**config.mk**
```make
export PLATFORM = asap7
export DESIGN_NAME = wb_stage_p_flat
export DESIGN_NICKNAME = d
export VERILOG_FILES = /design/src/rtl/wb_pkg.sv /design/src/rtl/wb_stage_p_if.sv /design/src/rtl/wb_load_ext.sv /design/src/rtl/wb_stage_p.sv /design/src/flat_wrapper.sv
export SDC_FILE = /design/constraint.sdc
export NUM_CORES = 1
export LEC_CHECK = 0
export ABC_AREA = 1
export BUFFER_PORTS_ARGS = -buffer_cell BUFx2_ASAP7_75t_R
export CAP_MARGIN = 15
export CORE_MARGIN = 2.5
export CORE_UTILIZATION = 46
export CORNER = BC
export DETAILED_ROUTE_END_ITERATION = 16
export GPL_TIMING_DRIVEN = 0
export PLACE_DENSITY_LB_ADDON = 0.2
export SYNTH_ARGS = -nofsm -noshare
export SYNTH_HDL_FRONTEND = slang
export SYNTH_SLANG_ARGS = --single-unit
```
**constraint.sdc**
```tcl
# times in ps, capacitances in fF
create_clock -name clk -period 180 [get_ports clk]
set_input_delay 9 -clock clk [delete_from_list [all_inputs] [get_ports clk]]
set_output_delay 9 -clock clk [all_outputs]
set_load 1 [all_outputs]
```
**src/rtl/wb_pkg.sv**
```systemverilog
// Shared codes for the writeback stage: write-source selects, load size codes and the
// default datapath width.
package wb_pkg;

  localparam int unsigned XLEN_DEF = 32;
  localparam int unsigned RA_W_DEF = 5;
  localparam int unsigned CNT_W_DEF = 64;

  typedef enum logic [1:0] {
    WSEL_FLAG = 2'b00,
    WSEL_ALU  = 2'b01,
    WSEL_PC4  = 2'b10,
    WSEL_PASS = 2'b11
  } wsel_e;

  typedef enum logic [1:0] {
    LD_B = 2'b00,
    LD_H = 2'b01,
    LD_W = 2'b10,
    LD_D = 2'b11
  } ld_size_e;

  // Low offset bits that must be zero for a naturally aligned access of this size.
  function automatic logic [2:0] align_mask(input logic [1:0] size);
    logic [2:0] m;
    case (size)
      LD_B:    m = 3'b000;
      LD_H:    m = 3'b001;
      LD_W:    m = 3'b011;
      default: m = 3'b111;
    endcase
    return m;
  endfunction

  // Width in bits of the loaded field; a dword on a 32-bit datapath degrades to a word.
  function automatic logic [6:0] field_bits(input logic [1:0] size, input int unsigned xlen);
    logic [6:0] b;
    case (size)
      LD_B:    b = 7'd8;
      LD_H:    b = 7'd16;
      LD_W:    b = 7'd32;
      default: b = (xlen == 32) ? 7'd32 : 7'd64;
    endcase
    return b;
  endfunction

endpackage

```
**src/rtl/wb_stage_p_if.sv**
```systemverilog
// MEM-to-writeback bus: retiring instruction fields in, register-file write port and retire
// status out. master drives the instruction, slave is the writeback stage.
interface wb_stage_p_if
  import wb_pkg::*;
#(
  parameter int unsigned XLEN  = XLEN_DEF,
  parameter int unsigned RA_W  = RA_W_DEF,
  parameter int unsigned CNT_W = CNT_W_DEF
) ();

  logic             in_valid;
  logic             in_ready;
  logic             hold;
  logic             flush;
  logic [RA_W-1:0]  in_rd;
  logic             in_regwrite;
  logic [1:0]       in_wsel;
  logic             in_is_load;
  logic [1:0]       in_ld_size;
  logic             in_ld_uns;
  logic [2:0]       in_addr_lo;
  logic [XLEN-1:0]  in_read_data;
  logic [XLEN-1:0]  in_result;
  logic [XLEN-1:0]  in_pc;
  logic             in_lt;
  logic             in_ltu;

  logic [RA_W-1:0]  rd;
  logic             RegWrite;
  logic [XLEN-1:0]  DataOut_WB;
  logic             misalign;
  logic             retire;
  logic [CNT_W-1:0] instret;

  modport master (
    output in_valid, hold, flush, in_rd, in_regwrite, in_wsel, in_is_load, in_ld_size,
           in_ld_uns, in_addr_lo, in_read_data, in_result, in_pc, in_lt, in_ltu,
    input  in_ready, rd, RegWrite, DataOut_WB, misalign, retire, instret
  );

  modport slave (
    input  in_valid, hold, flush, in_rd, in_regwrite, in_wsel, in_is_load, in_ld_size,
           in_ld_uns, in_addr_lo, in_read_data, in_result, in_pc, in_lt, in_ltu,
    output in_ready, rd, RegWrite, DataOut_WB, misalign, retire, instret
  );

endinterface

```
**src/rtl/wb_load_ext.sv**
```systemverilog
// Combinational load extractor: picks the byte/half/word/dword addressed by addr_lo_i out of
// the raw memory word, sign- or zero-extends it, and flags misaligned accesses.
module wb_load_ext
  import wb_pkg::*;
#(
  parameter int unsigned XLEN = XLEN_DEF
) (
  input  logic [XLEN-1:0] data_i,
  input  logic [1:0]      size_i,
  input  logic            uns_i,
  input  logic [2:0]      addr_lo_i,
  output logic [XLEN-1:0] ext_o,
  output logic            mis_o
);

  // On a 32-bit datapath only the two low offset bits address a byte within the word.
  localparam logic [2:0] OffMask = 3'(XLEN / 8 - 1);

  logic [1:0]      size_eff;
  logic [2:0]      mask;
  logic [2:0]      off;
  logic [2:0]      field_off;
  logic [6:0]      lsh;
  logic [XLEN-1:0] shifted;
  logic [XLEN-1:0] top_aligned;

  always_comb begin
    size_eff = size_i;
    if (XLEN == 32 && size_i == LD_D) begin
      size_eff = LD_W;
    end
    mask      = align_mask(size_eff);
    off       = addr_lo_i & OffMask;
    mis_o     = (off & mask) != 3'b000;
    field_off = off & ~mask;
    shifted   = data_i >> {field_off, 3'b000};

    // Push the field to the top, then shift back down logically or arithmetically.
    lsh         = 7'(XLEN) - field_bits(size_eff, XLEN);
    top_aligned = shifted << lsh;
    if (uns_i) begin
      ext_o = top_aligned >> lsh;
    end else begin
      ext_o = $unsigned($signed(top_aligned) >>> lsh);
    end
  end

endmodule

```
**src/rtl/wb_stage_p.sv**
```systemverilog
// Registered writeback stage between MEM and the register-file write port.
// Optional retire counter is built only when WB_INSTRET_EN is defined.
module wb_stage_p
  import wb_pkg::*;
#(
  parameter int unsigned XLEN  = XLEN_DEF,
  parameter int unsigned RA_W  = RA_W_DEF,
  parameter int unsigned CNT_W = CNT_W_DEF
) (
  input logic        clk,
  input logic        rst,
  wb_stage_p_if.slave bus
);

  logic [XLEN-1:0]  ld_ext;
  logic             ld_mis;
  logic             mis_in;
  logic [XLEN-1:0]  wdata;
  logic             retire;

  logic             valid_q, valid_d;
  logic [RA_W-1:0]  rd_q, rd_d;
  logic [XLEN-1:0]  data_q, data_d;
  logic             we_q, we_d;
  logic             mis_q, mis_d;
  logic [CNT_W-1:0] instret_q;

  wb_load_ext #(
    .XLEN(XLEN)
  ) u_load_ext (
    .data_i   (bus.in_read_data),
    .size_i   (bus.in_ld_size),
    .uns_i    (bus.in_ld_uns),
    .addr_lo_i(bus.in_addr_lo),
    .ext_o    (ld_ext),
    .mis_o    (ld_mis)
  );

  assign mis_in = bus.in_is_load & ld_mis;

  always_comb begin
    wdata = bus.in_result;
    case (bus.in_wsel)
      WSEL_FLAG: wdata = {{(XLEN-1){1'b0}}, bus.in_lt | bus.in_ltu};
      WSEL_ALU:  wdata = bus.in_is_load ? ld_ext : bus.in_result;
      WSEL_PC4:  wdata = bus.in_pc + XLEN'(4);
      default:   wdata = bus.in_result;
    endcase
  end

  // Flush beats hold, hold beats a new accept; payload only moves on an accept.
  always_comb begin
    valid_d = valid_q;
    rd_d    = rd_q;
    data_d  = data_q;
    we_d    = we_q;
    mis_d   = mis_q;
    if (bus.flush) begin
      valid_d = 1'b0;
    end else if (!bus.hold) begin
      valid_d = bus.in_valid;
      if (bus.in_valid) begin
        rd_d   = bus.in_rd;
        data_d = wdata;
        mis_d  = mis_in;
        we_d   = bus.in_regwrite & (bus.in_rd != '0) & ~mis_in;
      end
    end
  end

  always_ff @(posedge clk or posedge rst) begin
    if (rst) begin
      valid_q <= 1'b0;
      rd_q    <= '0;
      data_q  <= '0;
      we_q    <= 1'b0;
      mis_q   <= 1'b0;
    end else begin
      valid_q <= valid_d;
      rd_q    <= rd_d;
      data_q  <= data_d;
      we_q    <= we_d;
      mis_q   <= mis_d;
    end
  end

  // An instruction retires in the first cycle it is held with the write port free.
  assign retire = valid_q & ~bus.hold;

`ifdef WB_INSTRET_EN
  logic [CNT_W-1:0] instret_d;

  assign instret_d = instret_q + CNT_W'(retire);

  always_ff @(posedge clk or posedge rst) begin
    if (rst) begin
      instret_q <= '0;
    end else begin
      instret_q <= instret_d;
    end
  end
`else
  assign instret_q = '0;
`endif

  assign bus.in_ready   = ~bus.hold;
  assign bus.rd         = rd_q;
  assign bus.RegWrite   = valid_q & we_q;
  assign bus.DataOut_WB = data_q;
  assign bus.misalign   = valid_q & mis_q & ~bus.hold;
  assign bus.retire     = retire;
  assign bus.instret    = instret_q;

endmodule
```
**src/flat_wrapper.sv**
```systemverilog
// flat-port wrapper written by rule: the top's interface ports become plain ports
module wb_stage_p_flat import wb_pkg::*;
#(
  parameter int unsigned XLEN  = XLEN_DEF,
  parameter int unsigned RA_W  = RA_W_DEF,
  parameter int unsigned CNT_W = CNT_W_DEF
)
  (clk, rst, bus_in_valid, bus_hold, bus_flush, bus_in_rd, bus_in_regwrite, bus_in_wsel, bus_in_is_load, bus_in_ld_size, bus_in_ld_uns, bus_in_addr_lo, bus_in_read_data, bus_in_result, bus_in_pc, bus_in_lt, bus_in_ltu, bus_in_ready, bus_rd, bus_RegWrite, bus_DataOut_WB, bus_misalign, bus_retire, bus_instret);
  wb_stage_p_if #(.XLEN(XLEN), .RA_W(RA_W), .CNT_W(CNT_W)) bus_i ();
  input logic clk;
  input logic rst;
  input wire logic [$bits(bus_i.in_valid)-1:0] bus_in_valid;
  input wire logic [$bits(bus_i.hold)-1:0] bus_hold;
  input wire logic [$bits(bus_i.flush)-1:0] bus_flush;
  input wire logic [$bits(bus_i.in_rd)-1:0] bus_in_rd;
  input wire logic [$bits(bus_i.in_regwrite)-1:0] bus_in_regwrite;
  input wire logic [$bits(bus_i.in_wsel)-1:0] bus_in_wsel;
  input wire logic [$bits(bus_i.in_is_load)-1:0] bus_in_is_load;
  input wire logic [$bits(bus_i.in_ld_size)-1:0] bus_in_ld_size;
  input wire logic [$bits(bus_i.in_ld_uns)-1:0] bus_in_ld_uns;
  input wire logic [$bits(bus_i.in_addr_lo)-1:0] bus_in_addr_lo;
  input wire logic [$bits(bus_i.in_read_data)-1:0] bus_in_read_data;
  input wire logic [$bits(bus_i.in_result)-1:0] bus_in_result;
  input wire logic [$bits(bus_i.in_pc)-1:0] bus_in_pc;
  input wire logic [$bits(bus_i.in_lt)-1:0] bus_in_lt;
  input wire logic [$bits(bus_i.in_ltu)-1:0] bus_in_ltu;
  output wire logic [$bits(bus_i.in_ready)-1:0] bus_in_ready;
  output wire logic [$bits(bus_i.rd)-1:0] bus_rd;
  output wire logic [$bits(bus_i.RegWrite)-1:0] bus_RegWrite;
  output wire logic [$bits(bus_i.DataOut_WB)-1:0] bus_DataOut_WB;
  output wire logic [$bits(bus_i.misalign)-1:0] bus_misalign;
  output wire logic [$bits(bus_i.retire)-1:0] bus_retire;
  output wire logic [$bits(bus_i.instret)-1:0] bus_instret;
  assign bus_i.in_valid = bus_in_valid;
  assign bus_i.hold = bus_hold;
  assign bus_i.flush = bus_flush;
  assign bus_i.in_rd = bus_in_rd;
  assign bus_i.in_regwrite = bus_in_regwrite;
  assign bus_i.in_wsel = bus_in_wsel;
  assign bus_i.in_is_load = bus_in_is_load;
  assign bus_i.in_ld_size = bus_in_ld_size;
  assign bus_i.in_ld_uns = bus_in_ld_uns;
  assign bus_i.in_addr_lo = bus_in_addr_lo;
  assign bus_i.in_read_data = bus_in_read_data;
  assign bus_i.in_result = bus_in_result;
  assign bus_i.in_pc = bus_in_pc;
  assign bus_i.in_lt = bus_in_lt;
  assign bus_i.in_ltu = bus_in_ltu;
  assign bus_in_ready = bus_i.in_ready;
  assign bus_rd = bus_i.rd;
  assign bus_RegWrite = bus_i.RegWrite;
  assign bus_DataOut_WB = bus_i.DataOut_WB;
  assign bus_misalign = bus_i.misalign;
  assign bus_retire = bus_i.retire;
  assign bus_instret = bus_i.instret;
  wb_stage_p #(.XLEN(XLEN), .RA_W(RA_W), .CNT_W(CNT_W)) u_core (.clk(clk), .rst(rst), .bus(bus_i));
endmodule
```
==> impl_results.rst, run 1 <==
.. list-table::
   :header-rows: 1

   * - Metric
     - Value
   * - Status
     - finished clean
   * - WP data required
     - 218 ps
   * - Rows
     - 45
   * - Filler Cells Inserted
     - 941
   * - Setup WS post-layout
     - 4.96 ps
   * - Post-place instance area
     - 90.1 µm²
   * - Setup-failing EPs final
     - 0
   * - Fraction of the mapped netlist area in compound gates
     - 0.343
   * - Area fraction in and, or, nand and nor cells after synthesis
     - 0.250
   * - Final number of max-transition violations
     - 0
   * - Htree depth
     - 2
   * - Wire length on M4
     - 354 µm
   * - Cell with the most instances on the worst path
     - BUFx2
   * - Start-to-end type of the worst setup path
     - in -> reg
   * - Commonest cells after routing, fill and taps aside
     - BUFx2 (338), INVx1 (84), TIELOx1 (64)
   * - Initial standard-cell utilization of the core
     - 0.474
   * - CP endpoint kind
     - flip-flop
   * - Area leader, netlist
     - DFFASRHQNx1
   * - Insertion delay of the later-clocked pin in the worst-skew pair
     - 43 ps
   * - Port Buffer Count
     - 153
   * - Total core area
     - 150 µm²
   * - Largest vdd supply drop
     - 4.10 mV
   * - # Max-Cap Violations
     - 0
   * - Setup repair after global routing missed its margin
     - false
   * - Placed Cells
     - 979
   * - YS warnings
     - 1
   * - Post-place setup slack
     - -35.3 ps
   * - Final setup skew
     - 0 ps
   * - Share of the synthesized area in the top cell type
     - 0.213
   * - Static leakage power
     - 52.7 nW
   * - Crit path buffers/inverters
     - 7
   * - Cell types occupying the most area after synthesis
     - DFFASRHQNx1 (21%), BUFx2 (9.4%), NAND2x1 (7.6%)
   * - Most common cell after layout, fill and taps aside
     - BUFx2
   * - Clock tree from TritonCTS
     - done
   * - Area used by multi-input combinational logic
     - 44.9 µm²
   * - Number of top-level design ports
     - 223
   * - Type of the worst min-delay path
     - in -> reg
   * - CP top delay family
     - buffers and inverters
   * - Count of endpoints failing hold in the final timing report
     - 0
   * - M3 wire length
     - 1.04 mm
   * - Root buffer cell
     - BUFx4
   * - Largest stage delay on the critical path
     - 48 ps
   * - Total half-perimeter wirelength after legalization and detailed placement
     - 2.04 mm
   * - Fraction of final layout cells sized beyond drive strength 1
     - 0.450
   * - NumNets Final
     - 1,108
   * - Post-synth design cell area
     - 71.2 µm²
   * - Clock slew at the register clock pins of the worst setup and hold paths
     - 19 ps
   * - Power density over the cells
     - 13,300 nW/µm²
   * - Overall die area
     - 304 µm²
   * - Startpoint kind of the worst setup timing path
     - input pin
   * - Critical-path maximum fanout
     - 19
   * - Sequential cell area
     - 15.2 µm²
   * - WL/cell
     - 2.21 µm
   * - Routed Antenna Nets
     - 0
   * - Pin count of the biggest net entering global routing
     - 21
   * - Worst path cell trace
     - BUFx2, BUFx2, INVx1, AND3x1, BUFx2, INVx1, BUFx2, AOI21x1, OA21x2, BUFx2, AOI22x1
   * - Horizontal extent of the die
     - 17.4 µm
   * - Fraction of the yosys area taken by sequential cells
     - 0.213
   * - Final clock period utilization by the worst path
     - 0.972
   * - Main combinational cell family by area after synthesis
     - compound AO/OA/AOI/OAI gates
   * - Achievable clock frequency
     - 5710 MHz
   * - Pin slew with the least headroom to its limit
     - 82.0 ps
   * - GRT Total Usage
     - 0.0927
   * - Avg Vias per Cell
     - 6.27
   * - First-pass GRT wire length
     - 3.53 mm
   * - Max Root-Sink Buffers
     - 2
   * - Vias post-DR
     - 6,778
   * - Post-Layout Inst Area
     - 97.9 µm²
   * - Vias in the first global route
     - 6,433
   * - Number of standard cells in the layout, taps in and fillers out
     - 1,081
   * - Arrival @ worst endpoint
     - 213 ps
   * - Post-synthesis xor/xnor area fraction
     - 0.0383
   * - Average cell area after synthesis
     - 0.113 µm²
   * - Cell variety after synth
     - 30
   * - Synthesized-area fraction occupied by adder cells
     - 0
   * - DRC violation total after the first TritonRoute iteration
     - 133
   * - Total setup buffers inserted after CTS
     - 0
   * - Antenna Cells
     - 0
   * - Final weighted congestion in routability-driven placement
     - 0.575
   * - Min Tclk post-route
     - 175 ps
   * - Die boundary height
     - 17.4 µm
   * - Slowest cell on the critical path
     - BUFx2
   * - Total power consumption of the routed design
     - 0.00130 W
   * - Tightest slew margin relative to the limit
     - 0.744
   * - Synthesized instance count
     - 632
   * - Number of design rule violations left after detail routing
     - 0
   * - Wire length on M2
     - 788 µm
   * - Sink count of the clock tree
     - 40
   * - Synthesized flop and latch total
     - 40
   * - Layout-stage area growth over the synthesis result
     - 37.6%
   * - Worst hold slack
     - 0.730 ps
   * - Clock buffer count from CTS
     - 5
   * - Detailed-routing iteration count for the pre-antenna-repair pass
     - 4
   * - WL final
     - 2.39 mm
   * - Remaining Overflow, GRT
     - 0
-- final timing paths --
check | startpoint | end | slack, ps | cells after the start
min in group asynchronous | rst | u_core.bus.DataOut_WB[30] | 3 | 5
max | bus_flush | u_core.bus.DataOut_WB[17] | 5 | 11
max in group asynchronous | rst | u_core.bus.DataOut_WB[2] | 136 | 6
min reg2reg | u_core.mis_q | u_core.mis_q | 40 | 1
max reg2reg | u_core.valid_q | u_core.valid_q | 79 | 3
min | bus_in_pc[21] | u_core.bus.DataOut_WB[21] | 0.7 | 5
-- where the power goes --
part | internal, W | switching, W | leakage (nW)
clock network | 0.000119 | 0.000121 | 0.734
logic | 0.000317 | 0.000332 | 47.2
registers | 0.000372 | 0.0000380 | 4.79
-- stage by stage --
stage,TNS (ps),util
2_1_floorplan,-263,-
6_report,0,0.652
3_5_place_dp,-886,0.600
3_3_place_gp,-841,0.597
5_1_grt,0,0.652
4_1_cts,0,0.652
-- layer usage --
| layer | part of all wire | track usage | vias to the layer above |
|---|---|---|---|
| M2 | 0.33 | 0.185 | 3436 |
| M7 | 0 | 0 | - |
| M3 | 0.44 | 0.177 | 533 |
| M6 | 0 | 0 | 0 |
| M1 | - | - | 2664 |
| M4 | 0.15 | 0.0498 | 143 |
| M5 | 0.084 | 0.0420 | 2 |
-- worst min-delay path: cells and delay by family --
family | cells | cell delay (ps)
compound gates | 3 | 25
buf+inv | 2 | 24
-- synth_stat cells, drive strengths merged --
library cell / count
OR4: 10
NOR2: 49
AOI22: 26
AND4: 9
AO32: 7
OR2: 3
XNOR2: 5
XOR2: 12
AOI21: 46
AOI221: 13
OAI21: 38
AND3: 9
OA21: 36
AO21: 35
OA211: 4
TIELO: 1
INV: 85
OR5: 1
NOR3: 3
AO22: 1
BUF: 96
AND2: 28
DFFASRHQN: 40
NAND2: 64
TIEHI: 1
NAND3: 10
-- flip-flops by register name, summed over array words and instances (netlist names) --
signal	cells
u_core.bus.rd	5
u_core.valid_q	1
u_core.we_q	1
u_core.bus.DataOut_WB	32
u_core.mis_q	1
-- logic make-up after synthesis --
group | Yosys count
XOR/XNOR | 17
other | 2
flip-flops | 40
AND/OR/NAND/NOR | 186
AO/OA/AOI/OAI | 206
buffers and inverters | 181
-- cell type report --
cell class | count | share of cell area
clock buffer | 7 | 0.00878
timing repair buffer | 250 | 0.190
buffer | 95 | 0.0762
inverter | 85 | 0.0383
sequential | 40 | 0.155
tap | 90 | 0.0268
multi-input combinational | 409 | 0.458
clock inverter | 1 | 0.000744
tie | 104 | 0.0464
-- timing repair --
action                                 in CTS  in global routing
setup endpoints to repair                   0                  4
resized for setup                           0                  1
hold buffers                               95                  0
endpoints found under the hold margin      59                  0
(Power assumes the default switching activity.)
==> inputs of run 2 (changes only) <==
--- a/config.mk
+++ b/config.mk
@@ -11,9 +11,10 @@
 export CORE_MARGIN = 2.5
 export CORE_UTILIZATION = 46
 export CORNER = BC
+export CTS_CLUSTER_DIAMETER = 5
 export DETAILED_ROUTE_END_ITERATION = 16
 export GPL_TIMING_DRIVEN = 0
-export PLACE_DENSITY_LB_ADDON = 0.2
+export PLACE_DENSITY_LB_ADDON = 0.15
 export SYNTH_ARGS = -nofsm -noshare
 export SYNTH_HDL_FRONTEND = slang
 export SYNTH_SLANG_ARGS = --single-unit
==> impl_results.rst, run 2 (synthesized netlist as in run 1, its figures left out) <==
.. list-table::
   :header-rows: 1

   * - Metric
     - Value
   * - Pin slew with the least headroom to its limit
     - 84.2 ps
   * - Antenna Cells
     - 0
   * - Root buffer cell
     - BUFx4
   * - Final setup skew
     - 0 ps
   * - Total power consumption of the routed design
     - 0.00129 W
   * - Fraction of final layout cells sized beyond drive strength 1
     - 0.449
   * - Horizontal extent of the die
     - 17.4 µm
   * - Status
     - finished clean
   * - WL/cell
     - 2.25 µm
   * - Final weighted congestion in routability-driven placement
     - 0.599
   * - Insertion delay of the later-clocked pin in the worst-skew pair
     - 43 ps
   * - Vias post-DR
     - 6,907
   * - Post-Route Utilization
     - 0.652
   * - Number of top-level design ports
     - 223
   * - Cell with the most instances on the worst path
     - BUFx2
   * - Sequential cell area
     - 15.2 µm²
   * - Worst hold slack
     - 0.282 ps
   * - Initial standard-cell utilization of the core
     - 0.474
   * - Port Buffer Count
     - 153
   * - Clock slew at the register clock pins of the worst setup and hold paths
     - 20 ps
   * - Number of flip-flops in the largest register
     - 32
   * - Arrival @ worst endpoint
     - 203 ps
   * - Overall die area
     - 304 µm²
   * - Filler Cells Inserted
     - 911
   * - Clock buffer count from CTS
     - 5
   * - DRC violation total after the first TritonRoute iteration
     - 102
   * - Startpoint kind of the worst setup timing path
     - input pin
   * - Slowest cell on the critical path
     - BUFx2
   * - Max Root-Sink Buffers
     - 2
   * - Htree depth
     - 2
   * - Static leakage power
     - 52.9 nW
   * - Detailed-routing iteration count for the pre-antenna-repair pass
     - 4
   * - Most common cell after layout, fill and taps aside
     - BUFx2
   * - Worst path cell trace
     - BUFx2, BUFx2, INVx1, AND3x1, BUFx2, INVx1, BUFx2, BUFx3, AOI22x1, BUFx2
   * - Avg Vias per Cell
     - 6.40
   * - Number of cells on the worst hold path
     - 4
   * - Rows
     - 45
   * - NumNets Final
     - 1,108
   * - Layout-stage area growth over the synthesis result
     - 37.6%
   * - Routed Antenna Nets
     - 0
   * - FF-to-FF path depth
     - 3
   * - Commonest cells after routing, fill and taps aside
     - BUFx2 (335), INVx1 (84), TIELOx1 (64)
   * - Setup repair after global routing missed its margin
     - false
   * - Count of endpoints failing hold in the final timing report
     - 0
   * - Pin count of the biggest net entering global routing
     - 22
   * - Total half-perimeter wirelength after legalization and detailed placement
     - 2.10 mm
   * - Power density over the cells
     - 13,100 nW/µm²
   * - WP data required
     - 211 ps
   * - Remaining Overflow, GRT
     - 0
   * - Final clock period utilization by the worst path
     - 0.958
   * - Clock tree from TritonCTS
     - done
   * - Tightest slew margin relative to the limit
     - 0.737
   * - Placed Cells
     - 979
   * - WL final
     - 2.43 mm
   * - First-pass GRT wire length
     - 3.63 mm
   * - # Max-Cap Violations
     - 0
   * - Area used by multi-input combinational logic
     - 44.9 µm²
   * - Largest vdd supply drop
     - 3.90 mV
   * - CP endpoint kind
     - flip-flop
   * - Number of design rule violations left after detail routing
     - 0
   * - GRT Total Usage
     - 0.0950
   * - Total core area
     - 150 µm²
   * - Start-to-end type of the worst setup path
     - in -> reg
   * - Largest stage delay on the critical path
     - 32 ps
   * - Critical-path maximum fanout
     - 10
   * - Die boundary height
     - 17.4 µm
   * - Achievable clock frequency
     - 5800 MHz
   * - Final number of max-transition violations
     - 0
   * - Type of the worst min-delay path
     - in -> reg
   * - Sink count of the clock tree
     - 40
   * - Setup-failing EPs final
     - 0
   * - Min Tclk post-route
     - 172 ps
   * - Vias in the first global route
     - 6,724
   * - Number of standard cells in the layout, taps in and fillers out
     - 1,080
-- run 2: cell types whose count changed in the layout (fill, tap and decap cells not counted) --
cell     change
INVx3        -1
BUFx3        +3
BUFx8        -2
BUFx12f      +1
BUFx2        -3
INVx4        +1
-- run 2: power breakdown --
| group | total [W] | switching, W | leakage (nW) | internal [W] |
|---|---|---|---|---|
| clock network | 0.000227 | 0.000119 | 0.674 | 0.000108 |
| registers | 0.000411 | 0.0000392 | 4.79 | 0.000372 |
| logic | 0.000648 | 0.000332 | 47.5 | 0.000316 |
-- run 2: stage by stage --
stage	setup TNS [ps]	area (µm²)	setup slack, ps
after floorplan	-263	75.9	-17.3
after global placement	-813	89.6	-32.3
after detailed placement	-880	90.2	-34.9
after CTS	0	97.7	3.84
after global routing	0	97.9	4.61
final	0	97.9	7.60
-- run 2: path summary, 6_finish.rpt --
check / endpoint / slack [ps] / from
worst min register to register: u_core.mis_q / 40 / u_core.mis_q
max in group asynchronous: u_core.bus.DataOut_WB[12] / 137 / rst
worst min-delay path: u_core.bus.DataOut_WB[5] / 0.3 / bus_in_pc[5]
worst max-delay path: u_core.bus.DataOut_WB[24] / 8 / bus_flush
min in group asynchronous: u_core.bus.DataOut_WB[15] / 4 / rst
worst max register to register: u_core.valid_q / 79 / u_core.valid_q
-- run 2: final cells by class --
cell class / count / area share
Inverter: 85 / 0.0383
Clock inverter: 1 / 0.000894
Timing Repair Buffer: 250 / 0.190
Multi-Input combinational cell: 409 / 0.458
Tap cell: 90 / 0.0268
Tie cell: 104 / 0.0465
Buffer: 95 / 0.0762
Clock buffer: 6 / 0.00759
Sequential cell: 40 / 0.155
-- run 2: worst max-delay path, delay by kind of cell --
family / cells / cell delay, ps
compound gates: 1 / 14
simple gates: 1 / 17
buf+inv: 8 / 155
-- run 2: repair_timing --
| item | in CTS | in global routing |
|---|---|---|
| setup endpoints to repair | 0 | 3 |
| setup buffers | 0 | 3 |
| resized for setup | 0 | 1 |
| hold endpoints to repair | 66 | 0 |
| hold buffers | 92 | 0 |
-- run 2: per-layer routing --
metal | vias to the layer above | track usage | routed length (µm)
M7 | - | 0 | 0
M5 | 0 | 0.0469 | 225
M4 | 162 | 0.0520 | 353
M3 | 528 | 0.184 | 1080
M1 | 2663 | - | -
M2 | 3554 | 0.183 | 771
M6 | 0 | 0 | 0
